$ cat src/rtl/seven_seg_scan_ctrl.sv
// Seven-segment scan controller: one shared decoder, NUM_DIGITS time-multiplexed digits,
// double-buffered display word, blanking guard before every digit, optional leading-zero blanking.
module seven_seg_scan_ctrl #(
   parameter int NUM_DIGITS   = 4,
   parameter int REFRESH_DIV  = 1000,
   parameter int BLANK_CYCLES = 2
) (
   input  logic                    clk,
   input  logic                    rst_n,
   input  logic                    load,
   input  logic [4*NUM_DIGITS-1:0] value,
   input  logic                    blank_lz,
   output logic                    load_ack,
   output logic                    dec_w,
   output logic                    dec_x,
   output logic                    dec_y,
   output logic                    dec_z,
   output logic [NUM_DIGITS-1:0]   dig_en,
   output logic                    frame_done
);

   localparam int VW      = 4 * NUM_DIGITS;
   localparam int MAX_CNT = (REFRESH_DIV > BLANK_CYCLES) ? REFRESH_DIV : BLANK_CYCLES;
   localparam int CW      = $clog2(MAX_CNT + 1);
   localparam int IW      = (NUM_DIGITS > 1) ? $clog2(NUM_DIGITS) : 1;

   localparam logic [CW-1:0] BLANK_LAST = CW'(BLANK_CYCLES - 1);
   localparam logic [CW-1:0] SHOW_LAST  = CW'(REFRESH_DIV - 1);
   localparam logic [IW-1:0] LAST_IDX   = IW'(NUM_DIGITS - 1);

   typedef enum logic [1:0] {
      ST_IDLE  = 2'd0,
      ST_BLANK = 2'd1,
      ST_SHOW  = 2'd2
   } state_t;

   state_t            state_r, state_nxt_s;
   logic [IW-1:0]     idx_r, idx_nxt_s;
   logic [CW-1:0]     cnt_r, cnt_nxt_s;
   logic              frame_end_s;

   logic [VW-1:0]     active_r, active_nxt_s;
   logic              active_lz_r, active_lz_nxt_s;
   logic [VW-1:0]     pending_r, pending_nxt_s;
   logic              pending_lz_r, pending_lz_nxt_s;
   logic              pending_valid_r, pending_valid_nxt_s;

   logic [NUM_DIGITS-1:0] supp_s;
   logic [3:0]            dec_nxt_s;
   logic [NUM_DIGITS-1:0] dig_en_nxt_s;

   logic [3:0]            dec_r;
   logic [NUM_DIGITS-1:0] dig_en_r;
   logic                  load_ack_r;
   logic                  frame_done_r;

   function automatic logic [3:0] nibble_at(input logic [VW-1:0] w, input logic [IW-1:0] i);
      nibble_at = 4'h0;
      for (int k = 0; k < NUM_DIGITS; k++) begin
         if (i == IW'(k)) begin
            nibble_at = w[4*k +: 4];
         end
      end
   endfunction

   // Slot sequencing: state, digit index and the per-state cycle counter.
   always_comb begin
      state_nxt_s = state_r;
      idx_nxt_s   = idx_r;
      cnt_nxt_s   = cnt_r + CW'(1);
      frame_end_s = 1'b0;
      case (state_r)
         ST_IDLE: begin
            cnt_nxt_s = '0;
            if (load) begin
               state_nxt_s = ST_BLANK;
               idx_nxt_s   = '0;
            end else begin
               state_nxt_s = ST_IDLE;
            end
         end
         ST_BLANK: begin
            if (cnt_r == BLANK_LAST) begin
               state_nxt_s = ST_SHOW;
               cnt_nxt_s   = '0;
            end else begin
               state_nxt_s = ST_BLANK;
            end
         end
         ST_SHOW: begin
            if (cnt_r == SHOW_LAST) begin
               state_nxt_s = ST_BLANK;
               cnt_nxt_s   = '0;
               if (idx_r == LAST_IDX) begin
                  idx_nxt_s   = '0;
                  frame_end_s = 1'b1;
               end else begin
                  idx_nxt_s = idx_r + IW'(1);
               end
            end else begin
               state_nxt_s = ST_SHOW;
            end
         end
         default: begin
            state_nxt_s = ST_IDLE;
            idx_nxt_s   = '0;
            cnt_nxt_s   = '0;
         end
      endcase
   end

   // Double buffer: the active word only changes when leaving IDLE or at a frame boundary.
   always_comb begin
      active_nxt_s        = active_r;
      active_lz_nxt_s     = active_lz_r;
      pending_nxt_s       = pending_r;
      pending_lz_nxt_s    = pending_lz_r;
      pending_valid_nxt_s = pending_valid_r;
      if (state_r == ST_IDLE) begin
         if (load) begin
            active_nxt_s    = value;
            active_lz_nxt_s = blank_lz;
         end else begin
            active_nxt_s    = active_r;
         end
      end else begin
         if (frame_end_s && pending_valid_r) begin
            active_nxt_s        = pending_r;
            active_lz_nxt_s     = pending_lz_r;
            pending_valid_nxt_s = 1'b0;
         end else begin
            active_nxt_s        = active_r;
         end
         // A load on the swap edge lands in pending after the old pending moved out.
         if (load) begin
            pending_nxt_s       = value;
            pending_lz_nxt_s    = blank_lz;
            pending_valid_nxt_s = 1'b1;
         end else begin
            pending_nxt_s       = pending_r;
         end
      end
   end

   // Leading-zero suppression mask and next decoder/enable values.
   always_comb begin
      logic zero_above;
      zero_above = 1'b1;
      supp_s     = '0;
      for (int i = NUM_DIGITS - 1; i >= 0; i--) begin
         zero_above = zero_above && (active_r[4*i +: 4] == 4'h0);
         supp_s[i]  = active_lz_r && zero_above && (i != 0);
      end
      dig_en_nxt_s = '0;
      dec_nxt_s    = dec_r;
      // Decoder inputs only move on BLANK entry, so they are settled before any digit lights.
      if ((state_nxt_s == ST_BLANK) && (state_r != ST_BLANK)) begin
         dec_nxt_s = nibble_at(active_nxt_s, idx_nxt_s);
      end else begin
         dec_nxt_s = dec_r;
      end
      if ((state_nxt_s == ST_SHOW) && !supp_s[idx_nxt_s]) begin
         dig_en_nxt_s = {{(NUM_DIGITS-1){1'b0}}, 1'b1} << idx_nxt_s;
      end else begin
         dig_en_nxt_s = '0;
      end
   end

   // State, counter and buffer registers.
   always_ff @(posedge clk) begin
      if (!rst_n) begin
         state_r         <= ST_IDLE;
         idx_r           <= '0;
         cnt_r           <= '0;
         active_r        <= '0;
         active_lz_r     <= 1'b0;
         pending_r       <= '0;
         pending_lz_r    <= 1'b0;
         pending_valid_r <= 1'b0;
      end else begin
         state_r         <= state_nxt_s;
         idx_r           <= idx_nxt_s;
         cnt_r           <= cnt_nxt_s;
         active_r        <= active_nxt_s;
         active_lz_r     <= active_lz_nxt_s;
         pending_r       <= pending_nxt_s;
         pending_lz_r    <= pending_lz_nxt_s;
         pending_valid_r <= pending_valid_nxt_s;
      end
   end

   // Registered outputs.
   always_ff @(posedge clk) begin
      if (!rst_n) begin
         dec_r        <= 4'h0;
         dig_en_r     <= '0;
         load_ack_r   <= 1'b0;
         frame_done_r <= 1'b0;
      end else begin
         dec_r        <= dec_nxt_s;
         dig_en_r     <= dig_en_nxt_s;
         load_ack_r   <= load;
         frame_done_r <= frame_end_s;
      end
   end

   assign dec_w      = dec_r[3];
   assign dec_x      = dec_r[2];
   assign dec_y      = dec_r[1];
   assign dec_z      = dec_r[0];
   assign dig_en     = dig_en_r;
   assign load_ack   = load_ack_r;
   assign frame_done = frame_done_r;

endmodule

$ cat config.mk
export PLATFORM = asap7
export DESIGN_NAME = seven_seg_scan_ctrl
export DESIGN_NICKNAME = d
export VERILOG_FILES = /design/src/rtl/seven_seg_scan_ctrl.sv
export SDC_FILE = /design/constraint.sdc
export NUM_CORES = 1
export LEC_CHECK = 0
export ABC_AREA = 1
export BUFFER_PORTS_ARGS = -buffer_cell BUFx4_ASAP7_75t_R
export CAP_MARGIN = 10
export CELL_PAD_IN_SITES_DETAIL_PLACEMENT = 1
export CELL_PAD_IN_SITES_GLOBAL_PLACEMENT = 1
export CORE_AREA = 1 1 16.6 9.1
export CORNER = WC
export CTS_CLUSTER_SIZE = 12
export DETAILED_ROUTE_END_ITERATION = 16
export DIE_AREA = 0 0 17.6 10.1
export GPL_TIMING_DRIVEN = 0
export PLACE_DENSITY_LB_ADDON = 0.2
export SYNTH_ARGS = -nofsm -noshare
export SYNTH_HDL_FRONTEND = slang
export SYNTH_SLANG_ARGS = --single-unit
$ cat constraint.sdc
# times in ps, capacitances in fF
create_clock -name clk -period 440 [get_ports clk]
set_input_delay 44 -clock clk [delete_from_list [all_inputs] [get_ports clk]]
set_output_delay 44 -clock clk [all_outputs]
set_load 1 [all_outputs]
$ cat asap7_excerpts/config.mk
# Some lines of asap7/config.mk
# The design's config.mk overrides what is set with ?=.
export DONT_USE_CELLS          = *x1p*_ASAP7* *xp*_ASAP7*
export DONT_USE_CELLS          += SDF* ICG*
export PLACE_DENSITY ?= 0.60
export MIN_ROUTING_LAYER       ?= M2
export MIN_CLK_ROUTING_LAYER   ?= M4
export MAX_ROUTING_LAYER       ?= M7
$ cat asap7_excerpts/tech.lef
# Some lines of asap7/lef/asap7_tech_1x_201209.lef
LAYER M2
  TYPE ROUTING ;
  DIRECTION HORIZONTAL ;
  WIDTH 0.018 ;
  PITCH 0.045 0.036 ;
END M2
LAYER M3
  TYPE ROUTING ;
  DIRECTION VERTICAL ;
  PITCH 0.036 ;
  WIDTH 0.018 ;
END M3
LAYER M4
  TYPE ROUTING ;
  DIRECTION HORIZONTAL ;
  PITCH 0.048 ;
  WIDTH 0.024 ;
END M4
LAYER M5
  TYPE ROUTING ;
  DIRECTION VERTICAL ;
  PITCH 0.048 ;
  WIDTH 0.024 ;
END M5
LAYER M6
  TYPE ROUTING ;
  DIRECTION HORIZONTAL ;
  PITCH 0.064 ;
  WIDTH 0.032 ;
END M6
LAYER M7
  TYPE ROUTING ;
  DIRECTION VERTICAL ;
  PITCH 0.064 ;
  WIDTH 0.032 ;
  TYPE ROUTING ;
  DIRECTION VERTICAL ;
END M7
# Some lines of asap7/lef/asap7sc7p5t_28_R_1x_220121a.lef
SITE asap7sc7p5t
  CLASS CORE ;
  SIZE 0.054 BY 0.270 ;
END asap7sc7p5t
$ cat asap7_excerpts/setRC.tcl
# Some lines of asap7/setRC.tcl
# kohm/um and fF/um, for estimates until the routed wires are extracted.
set_layer_rc -layer M2 -resistance 4.62311E-02 -capacitance 1.84542E-01
set_layer_rc -layer M3 -resistance 3.63251E-02 -capacitance 1.53955E-01
set_layer_rc -layer M4 -resistance 2.03083E-02 -capacitance 1.89434E-01
set_layer_rc -layer M5 -resistance 1.93005E-02 -capacitance 1.71593E-01
set_layer_rc -layer M6 -resistance 1.18619E-02 -capacitance 1.76146E-01
set_layer_rc -layer M7 -resistance 1.25311E-02 -capacitance 1.47030E-01
set_wire_rc -signal -resistance 3.23151E-02 -capacitance 1.73323E-01
set_wire_rc -clock -resistance 5.13971E-02 -capacitance 1.44549E-01
$ cat asap7_excerpts/cells.lib
/* Excerpt of the cell library that the flow read, with its values unchanged. Cells: for some kinds
   of gate, the type with the most total area after synthesis of run 1. Some cells of the worst
   setup path after synthesis of run 1 are included. Some of that path's arcs have their delay
   table, in full. Of an arc's conditions, only those that set its delay on the path are kept. Units
   and nominal conditions, the same in each file, are given once. Everything else is left out. */
/* asap7/lib/NLDM/asap7sc7p5t_AO_RVT_SS_nldm_211120.lib.gz */
library (asap7sc7p5t_AO_RVT_SS_nldm_211120) {
  delay_model : table_lookup;
  capacitive_load_unit (1,ff);
  leakage_power_unit : "1pW";
  time_unit : "1ps";
  voltage_unit : "1V";
  nom_temperature : 100;
  nom_voltage : 0.63;
  operating_conditions (PVT_0P63V_100C) {
    process : 1;
    temperature : 100;
    voltage : 0.63;
  }
  lu_table_template (delay_template_7x7_x1) {
    variable_1 : input_net_transition;
    variable_2 : total_output_net_capacitance;
  }
  cell (AOI21x1_ASAP7_75t_R) {
    area : 0.11664;
    pin (Y) {
      direction : output;
      function : "(!A1 * !B) + (!A2 * !B)";
      max_capacitance : 23.04;
      timing () {
        related_pin : "B";
        timing_sense : negative_unate;
        timing_type : combinational;
        when : "(A1 * !A2)";
        cell_rise (delay_template_7x7_x1) {
          index_1 ("5, 10, 20, 40, 80, 160, 320");
          index_2 ("0.36, 0.72, 1.44, 2.88, 5.76, 11.52, 23.04");
          values ( \
            "12.7283, 15.146, 19.8562, 29.1023, 47.4111, 83.8864, 156.739", \
            "14.0341, 16.4854, 21.2389, 30.6509, 48.9096, 85.3163, 158.189", \
            "17.0664, 19.4792, 24.1901, 33.5064, 51.896, 88.2735, 161.183", \
            "21.4104, 24.5949, 30.3571, 39.7861, 58.305, 94.8436, 167.674", \
            "26.7855, 31.1011, 38.696, 51.1951, 71.2068, 107.711, 180.429", \
            "33.5176, 39.1619, 48.9716, 65.8487, 92.5095, 132.828, 206.324", \
            "41.4762, 48.7961, 61.6573, 83.9761, 119.51, 174.22, 258.916" \
          );
        }
      }
    }
    pin (A1) {
      direction : input;
      capacitance : 1.02945;
    }
    pin (A2) {
      direction : input;
      capacitance : 0.885352;
    }
    pin (B) {
      direction : input;
      capacitance : 1.06635;
    }
  }
}
/* asap7/lib/NLDM/asap7sc7p5t_INVBUF_RVT_SS_nldm_220122.lib.gz */
library (asap7sc7p5t_INVBUF_RVT_SS_nldm_211120) {
  cell (INVx1_ASAP7_75t_R) {
    area : 0.04374;
    leakage_power () {
      value : 707.158;
    }
    pin (Y) {
      direction : output;
      function : "!A";
      max_capacitance : 46.08;
    }
    pin (A) {
      direction : input;
      capacitance : 0.578766;
    }
  }
}
/* asap7/lib/NLDM/asap7sc7p5t_OA_RVT_SS_nldm_211120.lib.gz */
library (asap7sc7p5t_OA_RVT_SS_nldm_211120) {
  lu_table_template (delay_template_7x7_x1) {
    variable_1 : input_net_transition;
    variable_2 : total_output_net_capacitance;
  }
  cell (OAI21x1_ASAP7_75t_R) {
    area : 0.11664;
    leakage_power () {
      value : 1909.21;
    }
    pin (Y) {
      direction : output;
      function : "(!A1 * !A2) + (!B)";
      max_capacitance : 46.08;
      timing () {
        related_pin : "A1";
        timing_sense : negative_unate;
        timing_type : combinational;
        cell_fall (delay_template_7x7_x1) {
          index_1 ("5, 10, 20, 40, 80, 160, 320");
          index_2 ("0.72, 1.44, 2.88, 5.76, 11.52, 23.04, 46.08");
          values ( \
            "10.7625, 14.0003, 20.3536, 32.9316, 58.0303, 108.173, 208.434", \
            "12.0554, 15.3365, 21.7456, 34.3535, 59.4565, 109.616, 209.887", \
            "14.4147, 17.9204, 24.3574, 37.0268, 62.2047, 112.372, 212.595", \
            "17.9391, 22.0894, 29.4123, 42.3568, 67.5714, 117.476, 217.801", \
            "23.0167, 28.4098, 37.3755, 52.2025, 78.2571, 128.292, 228.581", \
            "29.6326, 37.0388, 48.958, 67.7813, 97.8503, 150.134, 250.372", \
            "37.9143, 48.3251, 64.6455, 89.9423, 128.052, 189.172, 294.402" \
          );
        }
      }
    }
    pin (A1) {
      direction : input;
      capacitance : 1.02824;
    }
    pin (A2) {
      direction : input;
      capacitance : 0.874367;
    }
    pin (B) {
      direction : input;
      capacitance : 1.16756;
    }
  }
}
/* asap7/lib/NLDM/asap7sc7p5t_SEQ_RVT_SS_nldm_220123.lib */
library (asap7sc7p5t_SEQ_RVT_SS_nldm_220123) {
  cell (DFFHQNx1_ASAP7_75t_R) {
    area : 0.2916;
    leakage_power () {
      value : 3148.24;
    }
    pin (QN) {
      direction : output;
      function : "IQN";
      max_capacitance : 46.08;
    }
    pin (CLK) {
      direction : input;
      capacitance : 0.446638;
    }
    pin (D) {
      direction : input;
      capacitance : 0.524726;
    }
    ff (IQN,IQNN) {
      clocked_on : "CLK";
      next_state : "!D";
    }
  }
}
/* asap7/lib/NLDM/asap7sc7p5t_SIMPLE_RVT_SS_nldm_211120.lib.gz */
library (asap7sc7p5t_SIMPLE_RVT_SS_nldm_211120) {
  lu_table_template (delay_template_7x7_x1) {
    variable_1 : input_net_transition;
    variable_2 : total_output_net_capacitance;
  }
  cell (NAND2x1_ASAP7_75t_R) {
    area : 0.08748;
    leakage_power () {
      value : 1019.9;
    }
    pin (Y) {
      direction : output;
      function : "(!A) + (!B)";
      max_capacitance : 46.08;
      timing () {
        related_pin : "A";
        timing_sense : negative_unate;
        timing_type : combinational;
        cell_rise (delay_template_7x7_x1) {
          index_1 ("5, 10, 20, 40, 80, 160, 320");
          index_2 ("0.72, 1.44, 2.88, 5.76, 11.52, 23.04, 46.08");
          values ( \
            "15.0962, 19.883, 29.2549, 47.7918, 84.6969, 158.391, 305.688", \
            "16.7544, 21.5823, 30.9931, 49.4975, 86.3887, 160.096, 307.408", \
            "20.3222, 25.1208, 34.5319, 53.1347, 90.0094, 163.691, 310.89", \
            "27.0473, 32.5429, 42.1174, 60.3528, 97.3364, 171.251, 318.23", \
            "36.5192, 44.0199, 56.3233, 75.6876, 112.783, 186.234, 333.076", \
            "49.6106, 59.9014, 76.6312, 102.907, 143.096, 216.843, 363.528", \
            "67.8863, 81.7722, 104.887, 140.586, 195.538, 278.349, 425.004" \
          );
        }
      }
    }
    pin (A) {
      direction : input;
      capacitance : 0.924899;
    }
    pin (B) {
      direction : input;
      capacitance : 0.924444;
    }
  }
}
## Cells and area after synthesis of run 1, for the excerpt's cell types

Instances and area:

| library cell | number | total area (um2) |
|---|---|---|
| DFFHQNx1 | 59 | 17.204 |
| NAND2x1 | 49 | 4.287 |
| OAI21x1 | 35 | 4.082 |
| INVx1 | 69 | 3.018 |
| AOI21x1 | 15 | 1.750 |
| other types (25) | 193 | 20.922 |
| total | 420 | 51.263 |

## Slew, load and delay along the worst setup path after synthesis of run 1

OpenSTA, ideal clock, no wires.

| launch | value |
|---|---|
| kind | flip-flop to flip-flop |
| clock arrival at the launching flip-flop | 0.0 ps |

Arc by arc:

| library cell | pins | edges | input slew (ps) | fanout | output load (fF) | cell delay (ps) | output arrival (ps) |
|---|---|---|---|---|---|---|---|
| DFFHQNx1 | CLK to QN | rise to rise | 0.0 | 5 | 5.26 | 104.7 | 104.7 |
| NOR2x1 | A to Y | rise to fall | 90.6 | 2 | 2.31 | 47.4 | 152.2 |
| NAND2x2 | A to Y | fall to rise | 48.3 | 5 | 4.99 | 42.2 | 194.4 |
| OAI21x1 | A1 to Y | rise to fall | 52.1 | 3 | 3.47 | 34.6 | 228.9 |
| NAND2x2 | B to Y | fall to rise | 47.1 | 2 | 2.40 | 29.1 | 258.0 |
| NAND2x2 | B to Y | rise to fall | 32.3 | 4 | 3.72 | 22.9 | 281.0 |
| AOI21x1 | B to Y | fall to rise | 26.7 | 5 | 5.18 | 50.3 | 331.3 |
| OAI21x1 | B to Y | rise to fall | 84.0 | 1 | 0.89 | 29.8 | 361.1 |
| NAND2x1 | A to Y | fall to rise | 32.1 | 1 | 0.91 | 25.8 | 386.9 |
| NOR2x1 | A to Y | rise to fall | 28.0 | 1 | 0.88 | 20.8 | 407.8 |
| AOI21x1 | A2 to Y | fall to rise | 20.3 | 1 | 0.52 | 17.6 | 425.4 |

| at the end point | value |
|---|---|
| data arrival time | 425.4 ps |
| required time | 410.0 ps |
| setup slack | -15.3 ps |

==> results of run 1 <==
-- metrics by stage --
step | std cells | setup TNS, ps | utilization [%]
2_1_floorplan | 420 | -34.3 | -
3_3_place_gp | 507 | -381 | 46.0
3_5_place_dp | 507 | -423 | 46.0
4_1_cts | 547 | -119 | 49.4
5_1_grt | 557 | -216 | 50.1
6_report | 557 | -140 | 50.1
-- area by class of cell --
cell class | count | share of cell area (%)
multi-input combinational | 255 | 46.8
sequential | 59 | 28.2
timing repair buffer | 63 | 9.43
inverter | 71 | 5.21
buffer | 35 | 4.82
tap | 58 | 2.77
clock buffer | 13 | 2.48
clock inverter | 3 | 0.358
-- where the power goes --
part           total [mW]  switching (mW)  internal [mW]
Clock              0.0988          0.0481         0.0507
Sequential          0.140         0.00492          0.135
Combinational      0.0638          0.0334         0.0298
-- worst paths after layout --
| check | slack [ps] | depth (start not counted) | from | end |
|---|---|---|---|---|
| setup reg to reg | -36 | 12 | state_r[0] | dec_r[0] |
| setup / recovery | -36 | 12 | state_r[0] | dec_r[0] |
| hold reg to reg | 100 | 2 | pending_valid_r | pending_valid_r |
| hold / removal | 24 | 4 | value[4] | active_r[4] |
-- worst max-delay path, cell delays in order, from the launching register on --
cell	delay (ps)
DFFHQNx1	117
INVx2	29
NOR2x2	28
NAND3x2	29
NOR2x2	29
NAND3x2	35
BUFx6f	41
OAI21x1	17
OAI21x1	28
NAND2x1	19
NAND2x1	31
NOR2x1	26
AOI21x1	20
-- synth_stat cells --
cell / number / share of area [%]
NOR3x1: 6 / 1.9
NOR2x2: 5 / 1.4
NAND2x2: 4 / 1.1
OA211x2: 18 / 4.1
AO22x1: 4 / 1.0
AND3x1: 8 / 1.4
AND4x1: 4 / 0.80
AND2x4: 1 / 0.28
AND5x1: 2 / 0.46
AO31x2: 1 / 0.46
XNOR2x2: 2 / 0.63
AOI22x1: 12 / 3.4
NOR3x2: 1 / 0.57
XOR2x2: 4 / 1.3
DFFHQNx1: 59 / 34
NAND3x2: 3 / 1.7
NAND2x1: 49 / 8.4
BUFx2: 30 / 4.3
INVx2: 2 / 0.23
AOI21x1: 15 / 3.4
OA21x2: 7 / 1.4
OAI21x1: 35 / 8.0
INVx1: 69 / 5.9
NAND3x1: 5 / 1.6
BUFx3: 3 / 0.51
AND2x2: 30 / 5.1
AO21x1: 11 / 1.9
NOR2x1: 27 / 4.6
OR4x1: 1 / 0.20
BUFx6f: 2 / 0.57
-- per-layer routing --
metal  wire, um  global-route usage (%)  up-vias
M7            0                       0        -
M6            0                       0        0
M5           20                    1.79        0
M4           78                    2.72       25
M3          458                    13.5      151
M2          588                    22.5     2076
M1            -                       -     1478
-- sequential cells by signal (all words and copies together) (netlist names) --
| name | cells |
|---|---|
| frame_done | 1 |
| pending_r | 16 |
| pending_valid_r | 1 |
| dec_r | 4 |
| pending_lz_r | 1 |
| idx_r | 2 |
| state_r | 2 |
| dig_en | 4 |
| load_ack | 1 |
| cnt_r | 10 |
| active_r | 16 |
| active_lz_r | 1 |
-- repair_timing --
action                                  CTS  global route
resized for setup                        11             7
hold buffers                              1             0
setup buffers                            22            10
cloned                                    1             0
endpoints found under the setup margin   21            11
endpoints found under the hold margin     1             0
pin swaps                                16            10
-- cells by family (layout without fill, tap and decap cells) --
group | Yosys count | in the layout | share of synthesized area [%]
and+or+nand+nor | 146 | 146 | 29.5
buffers and inverters | 106 | 185 | 11.5
AOI/OAI and AO/OA | 103 | 103 | 23.6
DFF | 59 | 59 | 33.6
xor gates and xnor gates | 6 | 6 | 1.88
==> summary.md, run 1 <==
| Metric | Value |
|---|---|
| Clk buf depth | `2` |
| Worst rel slew slack | `59.6%` |
| Post-Route WL | `1150 um` |
| F_max | `2100 MHz` |
| Site row count | `29` |
| Port Buffers | `29` |
| Nets@finish | `514` |
| Syn nets | `440` |
| Static Leak | `793 nW` |
| Share of cells above drive strength 1 | `39.9%` |
| Netlist cell types | `30` |
| Hold Path Class | `in -> reg` |
| Routed via count | `3,730` |
| Starting DRT DRC Count | `52` |
| P per Cell Area | `4960 mW/mm2` |
| Critical setup path kind | `reg -> reg` |
| # fillers | `848` |
| CORE AREA | `122 um2` |
| Syn Area/Cell | `0.122 um2` |
| First-pass GRT wire length | `1780 um` |
| Syn Inst Count | `420` |
| Final RePlAce weighted congestion | `0.542` |
| Post-route DRC | `0` |
| Root buffer cell | `BUFx4` |
| Routed WL per cell | `2.06 um` |
| Vias in the first global route | `3,511` |
| H-tree depth | `3` |
| Endpoints failing setup | `5` |
| WP data arrival | `546 ps` |
| Vias per cell | `6.70` |
| Clock insertion delay at the later pin of the skew report | `91 ps` |
| Die width | `17.6 um` |
| Area of the multi-input gates | `28.5 um2` |
| Most frequent cells in the layout | `INVx1, DFFHQNx1, BUFx2` |
| GRT overflow | `0` |
| Final Slew Violations | `0` |
| Startpoint Class | `flop` |
| Inserted Diodes | `0` |
| Power Total | `0.303 mW` |
| Seq/Total Area, Yosys | `33.6%` |
| CTS Buf Count | `9` |
| HPWL after DPL | `855 um` |
| Final Critical Period | `476 ps` |
| TritonCTS clock tree | `built` |
| Failing checks | `negative setup slack` |
| DRT antenna net count | `0` |
| Final Cycle Share | `108%` |
| Final instance area | `61.1 um2` |
| Worst-path fanout max | `6` |
| Hold WS | `24.0 ps` |
| Clk pin slew, worst setup/hold paths | `33 ps` |
| Post-DP Area | `56.0 um2` |
| Largest net degree at the start of global routing | `11` |
| Worst slack at placement | `-75.3 ps` |
| Clock Skews | `5.82 ps` |
| Pre-antenna DRT Iters | `3` |
| PnR worst setup slack | `-35.6 ps` |
| All-Layer GR Usage | `8.26%` |
| IO Count | `30` |
| CP Capture Type | `flop` |
| Maximum vdd drop | `1.69 mV` |
| Worst path required time | `510 ps` |
| Most common cell after layout, fill and taps aside | `INVx1` |
| DIE AREA | `178 um2` |
| Clk sinks | `59` |
| Yosys warns | `1` |
| Area grow syn2layout | `19.1%` |
| Fin. Hold Viols | `0` |
| Register area | `17.2 um2` |
| Measured slew at the worst slew-check pin | `129 ps` |
| Cell area after synthesis | `51.3 um2` |
| Initial Utilization | `42.1%` |
| Number of max-cap violations | `0` |
| RSZ-0062 raised after global routing | `true` |
| Status | `finished, violations left` |
| Flops & latches, synth | `59` |
| Die Ht | `10.1 um` |
No activity file was read; power rests on OpenSTA's default activity.
==> inputs of run 2 (changes only) <==
--- a/config.mk
+++ b/config.mk
@@ -18,4 +18,6 @@
 export GPL_TIMING_DRIVEN = 0
 export PLACE_DENSITY_LB_ADDON = 0.2
+export SKIP_LAST_GASP = 1
+export SLEW_MARGIN = 20
 export SYNTH_ARGS = -nofsm -noshare
 export SYNTH_HDL_FRONTEND = slang
==> constraint.sdc (replaced) <==
# times in ps, capacitances in fF
create_clock -name clk -period 440 [get_ports clk]
set_input_delay 22 -clock clk [delete_from_list [all_inputs] [get_ports clk]]
set_output_delay 22 -clock clk [all_outputs]
set_load 1 [all_outputs]
==> run 2 against run 1 <==
The run still ends with negative setup slack unresolved. Clock skew rose by 0.52 ps. Clock power hardly changed. Sequential power barely moved. Critical path depth unchanged. Highest routed layer unchanged. Final cell count grew 1.1%. Power up 0.18%. Via count down 0.48%. Global-route usage did not move. Count of clock-buffer cells in the layout unchanged. Die area is the same. Flip-flop and latch count did not move. Worst hold slack worse by 20 ps.
==> summary.md, run 2 (synthesized netlist as in run 1, its figures left out) <==
| Metric | Value |
|---|---|
| Worst path bufs/invs | `2 (unchanged)` |
| Inserted Diodes | `0 (unchanged)` |
| Initial Utilization | `42.1% (unchanged)` |
| Worst rel slew slack | `59.7% (+0.063 points)` |
| Die Ht | `10.1 um (unchanged)` |
| Clk buf depth | `2 (unchanged)` |
| Worst path required time | `510 ps (about the same)` |
| Area grow syn2layout | `20.0%` |
| Final Critical Period | `478 ps (+2.05 ps)` |
| Worst setup path endpoint | `dec_r[0]` |
| Site row count | `29 (unchanged)` |
| Die width | `17.6 um (unchanged)` |
| Maximum vdd drop | `1.69 mV (about the same)` |
| Critical setup path kind | `reg -> reg` |
| WP data arrival | `548 ps (+2 ps)` |
| Static Leak | `798 nW (+0.71%)` |
| Root buffer cell | `BUFx4` |
| R2R depth | `12 (unchanged)` |
| Vias per cell | `6.59 (-1.5%)` |
| Fin. Hold Viols | `0 (unchanged)` |
| Worst reg2reg path endpoint | `dec_r[0]` |
| Largest stage delay on the critical path | `117 ps (about the same)` |
| Status | `finished, violations left` |
| Routed via count | `3,712 (-0.48%)` |
| CTS Buf Count | `9 (unchanged)` |
| H-tree depth | `3 (unchanged)` |
| Most common cell after layout, fill and taps aside | `INVx1` |
| Clock insertion delay at the later pin of the skew report | `91 ps (about the same)` |
| Routed WL per cell | `2.03 um (-1.2%)` |
| Clk pin slew, worst setup/hold paths | `31 ps (-2 ps)` |
| GRT overflow | `0 (unchanged)` |
| Pre-antenna DRT Iters | `3 (unchanged)` |
| Placed Cells incl. Taps | `507 (unchanged)` |
| Worst r2r src | `state_r[0]` |
| Hold Path Depth | `4 (unchanged)` |
| Number of max-cap violations | `0 (unchanged)` |
| Slowest-stage cell, CP | `DFFHQNx1` |
| DIE AREA | `178 um2 (unchanged)` |
| TritonCTS clock tree | `built` |
| Failing checks | `negative setup slack` |
| Final Slew Violations | `0 (unchanged)` |
| CP startpoint | `state_r[0]` |
| CORE AREA | `122 um2 (unchanged)` |
| Starting DRT DRC Count | `53 (+1.9%)` |
| Startpoint Class | `flop` |
| Port Buffers | `29 (unchanged)` |
| Worst path depth | `12 (unchanged)` |
| Top Registers | `active_r: 16 flops, pending_r: 16 flops, cnt_r: 10 flops` |
| RSZ-0062 raised after global routing | `true` |
| Post-Route WL | `1140 um (-0.17%)` |
| Worst-path cell chain | `INVx2 > NOR2x2 > NAND3x2 > NOR2x2 > NAND3x2 > BUFx6f > OAI21x1 > OAI21x1 > NAND2x1 > NAND2x1 > NOR2x1 > AOI21x1` |
| DRT antenna net count | `0 (unchanged)` |
| Core Util, Final | `50.5% (+0.36 points)` |
| Most frequent cells in the layout | `INVx1, BUFx2, DFFHQNx1` |
| Setup_tns | `-143 ps (-3.49 ps)` |
| Final instance area | `61.5 um2 (+0.72%)` |
| Clk sinks | `59 (unchanged)` |
| All-Layer GR Usage | `8.26% (unchanged)` |
| F_max | `2090 MHz (-0.43%)` |
| PnR worst setup slack | `-37.7 ps (-2.05 ps)` |
| Measured slew at the worst slew-check pin | `129 ps (-0.202 ps)` |
| P per Cell Area | `4930 mW/mm2 (-0.53%)` |
| Endpoints failing setup | `5 (unchanged)` |
| Worst-path fanout max | `6 (unchanged)` |
| Post-route DRC | `0 (unchanged)` |
| Vias in the first global route | `3,522 (+0.31%)` |
| Final RePlAce weighted congestion | `0.542 (unchanged)` |
| Post-DP Area | `56.0 um2 (unchanged)` |
| Reg2Reg Setup Slack | `-38 ps (-2 ps)` |
| Post-Layout Cell Count | `563 (+1.1%)` |
| Clock Skews | `6.34 ps (+0.524 ps)` |
| Share of cells above drive strength 1 | `40.6% (+0.71 points)` |
| Nets@finish | `520 (+1.2%)` |
| Final Cycle Share | `109% (+0.47 points)` |
| IO Count | `30 (unchanged)` |
| CP Capture Type | `flop` |
| HPWL after DPL | `855 um (unchanged)` |
| First-pass GRT wire length | `1780 um (unchanged)` |
| Hold Path Class | `in -> reg` |
| Largest net degree at the start of global routing | `11 (unchanged)` |
| Worst slack at placement | `-75.3 ps (unchanged)` |
| Largest delay contributor family on the critical path | `simple AND/OR/NAND/NOR gates` |
-- run 2: cell types whose count changed in the layout (fill, tap and decap cells not counted) --
cell / change
BUFx2: +6
-- run 2: stage by stage --
stage | hold slack (ps) | total power [mW]
6_report | 4.13 | 0.303
5_1_grt | 0.525 | 0.313
3_5_place_dp | 77.4 | 0.206
2_1_floorplan | 33.0 | 0.193
3_3_place_gp | 77.9 | 0.205
4_1_cts | 0.352 | 0.304
-- run 2: worst min-delay path by stage --
| stage | from | end | slack, ps |
|---|---|---|---|
| after global placement | load | load_ack | 78 |
| after detailed placement | load | load_ack | 77 |
| after global routing | value[8] | active_r[8] | 0.5 |
| after floorplan | load | load_ack | 33 |
| after CTS | value[3] | active_r[3] | 0.4 |
| final | value[1] | active_r[1] | 4 |
-- run 2: metal layers --
metal / share of wire, % / routed length, um / vias up / track usage [%]
M1: - / - / 1490 / -
M2: 51 / 580 / 2046 / 22.5
M3: 40 / 457 / 151 / 13.5
M4: 7.4 / 85 / 25 / 2.72
M5: 1.7 / 20 / 0 / 1.79
M6: 0 / 0 / 0 / 0
M7: 0 / 0 / - / 0
-- run 2: worst reg2reg max path: stages, from the launching register on --
cell and delay [ps]:
DFFHQNx1 117, INVx2 30, NOR2x2 28, NAND3x2 30
NOR2x2 30, NAND3x2 36, BUFx6f 42, OAI21x1 19
OAI21x1 27, NAND2x1 19, NAND2x1 32, NOR2x1 27
AOI21x1 20
-- run 2: report_power, final --
group	switching (mW)	internal (mW)
logic	0.0334	0.0303
clock network	0.0482	0.0507
registers	0.00491	0.135
total	0.0864	0.216
-- run 2: area by class of cell --
class,count,area [um2]
sequential,59,17.2
tap,58,1.69
buffer,35,2.95
fill,860,60.3
multi-input combinational,255,28.5
clock buffer,13,1.52
inverter,71,3.18
clock inverter,3,0.219
timing repair buffer,69,6.20
-- run 2: what timing repair did --
item                                   4_1_cts  5_1_grt
setup buffers                               22       10
setup endpoints to repair                   21       16
resized for setup                           10        8
pin swaps                                   16       10
endpoints found under the hold margin        3        4
hold buffers                                 3        4
gates cloned                                 1        0
==> inputs of run 3 (changes only) <==
--- a/config.mk
+++ b/config.mk
@@ -11,9 +11,9 @@
 export CELL_PAD_IN_SITES_DETAIL_PLACEMENT = 1
 export CELL_PAD_IN_SITES_GLOBAL_PLACEMENT = 1
-export CORE_AREA = 1 1 16.6 9.1
+export CORE_AREA = 1 1 15.8 8.7
 export CORNER = WC
 export CTS_CLUSTER_SIZE = 12
 export DETAILED_ROUTE_END_ITERATION = 16
-export DIE_AREA = 0 0 17.6 10.1
+export DIE_AREA = 0 0 16.8 9.7
 export GPL_TIMING_DRIVEN = 0
 export PLACE_DENSITY_LB_ADDON = 0.2
==> constraint.sdc (replaced) <==
# times in ps, capacitances in fF
create_clock -name clk -period 525 [get_ports clk]
set_input_delay 26.25 -clock clk [delete_from_list [all_inputs] [get_ports clk]]
set_output_delay 26.25 -clock clk [all_outputs]
set_load 0.5 [all_outputs]
==> run 3 against run 2 <==
The run now ends clean. Maximum frequency down 5.4%. Via count down 2.9%. Clock power shrank 4.9%. Combinational power decreased by 19%. Setup slack better by 58 ps. Utilization rose by 2.5 points. Cell area fell by 4.0%. Critical path depth fell by 1. Sequential share of layout area rose by 1.2 points. Flip-flop and latch count unchanged. Final cell count down 5.3%. Largest power group unchanged.
==> summary.md, run 3 (synthesized netlist as in run 1, its figures left out) <==
| Metric | Value |
|---|---|
| Routed WL per cell | `2.08 um (+2.2%)` |
| Startpoint Class | `flop` |
| Worst-path fanout max | `5 (-1)` |
| WL M2 | `547 um (-5.7%)` |
| PnR worst setup slack | `20.0 ps (+57.7 ps)` |
| Nets@finish | `492 (-5.4%)` |
| Most frequent cells in the layout | `INVx1, DFFHQNx1, NAND2x1` |
| Clock insertion delay at the later pin of the skew report | `91 ps (about the same)` |
| Post-Route WL | `1110 um (-3.2%)` |
| DIE AREA | `163 um2 (-8.3%)` |
| Root buffer cell | `BUFx4` |
| Internal power | `0.191 mW (-12%)` |
| IO Count | `30 (unchanged)` |
| Routed via count | `3,604 (-2.9%)` |
| Final RePlAce weighted congestion | `0.546 (+0.74%)` |
| Logic pwr share | `19.8% (-1.4 points)` |
| First-pass GRT wire length | `1720 um (-3.1%)` |
| Worst slack at placement | `3.43 ps (+78.7 ps)` |
| Port Buffers | `29 (unchanged)` |
| Die width | `16.8 um (-4.5%)` |
| Final Cycle Share | `96.2% (-12 points)` |
| Final instance area | `59.0 um2 (-4.0%)` |
| CORE AREA | `111 um2 (-8.5%)` |
| Top Registers | `active_r: 16 flops, pending_r: 16 flops, cnt_r: 10 flops` |
| Starting DRT DRC Count | `66 (+25%)` |
| Setup_tns | `0 ps (+143 ps)` |
| Worst rel slew slack | `59.3% (-0.41 points)` |
| Fin. Hold Viols | `0 (unchanged)` |
| Area of the multi-input gates | `28.2 um2 (-1.3%)` |
| TritonCTS clock tree | `built` |
| Largest net degree at the start of global routing | `11 (unchanged)` |
| Net Switching | `0.0722 mW (-17%)` |
| Slowest-stage cell, CP | `DFFHQNx1` |
| Site row count | `28 (-3.4%)` |
| WP data arrival | `573 ps (+25 ps)` |
| CTS Buf Count | `9 (unchanged)` |
| WL M4 | `82 um (-3.5%)` |
| All-Layer GR Usage | `8.52% (+0.25 points)` |
| CP Capture Type | `flop` |
| Largest stage delay on the critical path | `99 ps (-18 ps)` |
| Area grow syn2layout | `15.2%` |
| Vias per cell | `6.76 (+2.6%)` |
| Clk sinks | `59 (unchanged)` |
| Hold Path Class | `in -> reg` |
| Static Leak | `743 nW (-7.0%)` |
| Worst-path cell chain | `BUFx3 > NOR2x1 > NAND2x2 > OAI21x1 > NAND2x2 > AND2x2 > AOI21x1 > NAND2x1 > NAND2x1 > NOR2x1 > AOI21x1` |
| Critical setup path kind | `reg -> reg` |
| Power Total | `0.264 mW (-13%)` |
| Number of max-cap violations | `0 (unchanged)` |
| Reg power frac | `44.5% (-1.7 points)` |
| Die Ht | `9.70 um (-4.0%)` |
| Maximum vdd drop | `1.35 mV (-20%)` |
| Pre-antenna DRT Iters | `2 (-1)` |
| Post-route DRC | `0 (unchanged)` |
| Vias in the first global route | `3,408 (-3.2%)` |
| Clock network fraction of total power | `35.6% (+3.0 points)` |
| H-tree depth | `3 (unchanged)` |
| Final Critical Period | `505 ps (+27.3 ps)` |
| Clk pin slew, worst setup/hold paths | `33 ps (+2 ps)` |
| # fillers | `799 (-7.1%)` |
| Endpoints failing setup | `0 (-5)` |
| Measured slew at the worst slew-check pin | `130 ps (+1.32 ps)` |
| HPWL after DPL | `847 um (-0.98%)` |
| GRT overflow | `0 (unchanged)` |
| Clock Skews | `5.47 ps (-0.871 ps)` |
| Status | `completed` |
| DRT antenna net count | `0 (unchanged)` |
| Worst path required time | `593 ps (+83 ps)` |
| P per Cell Area | `4470 mW/mm2 (-9.5%)` |
| Share of cells above drive strength 1 | `35.8% (-4.7 points)` |
| Most common cell after layout, fill and taps aside | `INVx1` |
| Clk buf depth | `2 (unchanged)` |
| Final Slew Violations | `0 (unchanged)` |
| Post-DP Area | `55.9 um2 (-0.23%)` |
| Initial Utilization | `46.0% (+3.9 points)` |
| F_max | `1980 MHz (-5.4%)` |
| Core Util, Final | `53.0% (+2.5 points)` |
| Register area | `17.2 um2 (about the same)` |
| Sw Ratio | `27.4% (-1.1 points)` |
| Inserted Diodes | `0 (unchanged)` |
| M3 wire length | `460 um (+0.66%)` |
-- run 3: cell types whose count changed in the layout (fill, tap and decap cells not counted), moves of 2 or more --
cell,change
BUFx2,-22
BUFx3,-3
INVx1,+3
INVx2,-3
BUFx6f,-2
NAND2x1,+2
NAND2x2,-2
-- run 3: critical path: cells and delay by family (launching register included) --
family,cells,cell delay [ps]
and+or+nand+nor,7,216
AOI/OAI and AO/OA,3,121
DFF,1,99
buffers and inverters,1,40
-- run 3: final cells by class --
type	count	area share, %
plain buffers	35	4.72
clock buffers	14	3.16
clock inverters	2	0.247
inverters	71	5.31
multi-input cells	255	47.7
flip-flops and latches	59	29.2
well taps	56	2.77
repair buffers	41	6.91
-- run 3: what timing repair did --
action	in CTS	in global routing
setup buffers	1	9
endpoints found under the hold margin	1	0
endpoints found under the setup margin	1	4
resized for setup	0	4
hold buffers	1	0
cloned	0	1
pin swaps	0	5
-- run 3: layer usage --
layer	vias to the layer above	track usage (%)	share of wire (%)
M4	23	2.93	7.4
M5	0	1.78	1.5
M7	-	0	0
M1	1435	-	-
M2	1997	23.1	49
M6	0	0	0
M3	149	14.0	42
-- run 3: worst paths after layout --
kind	from	end	slack [ps]	cells after the start
worst max-delay path	cnt_r[1]	dec_r[0]	20	11
worst min-delay path	load	load_ack	5	3
worst max register to register	cnt_r[1]	dec_r[0]	20	11
worst min register to register	pending_valid_r	pending_valid_r	98	2
-- run 3: power groups by stage --
| stage | Combinational (mW) | Sequential, mW | Clock, mW |
|---|---|---|---|
| 4_1_cts | 0.0514 | 0.118 | 0.0948 |
| 3_5_place_dp | 0.0509 | 0.122 | 0 |
| 3_3_place_gp | 0.0502 | 0.121 | 0 |
| 2_1_floorplan | 0.0408 | 0.121 | 0 |
| 6_report | 0.0523 | 0.117 | 0.0940 |
| 5_1_grt | 0.0551 | 0.118 | 0.0981 |
-- run 3: through the flow --
step,hold slack [ps],cells
2_1_floorplan,37.2,420
5_1_grt,0.590,533
3_5_place_dp,79.0,505
3_3_place_gp,79.1,505
6_report,4.93,533
4_1_cts,2.95,523
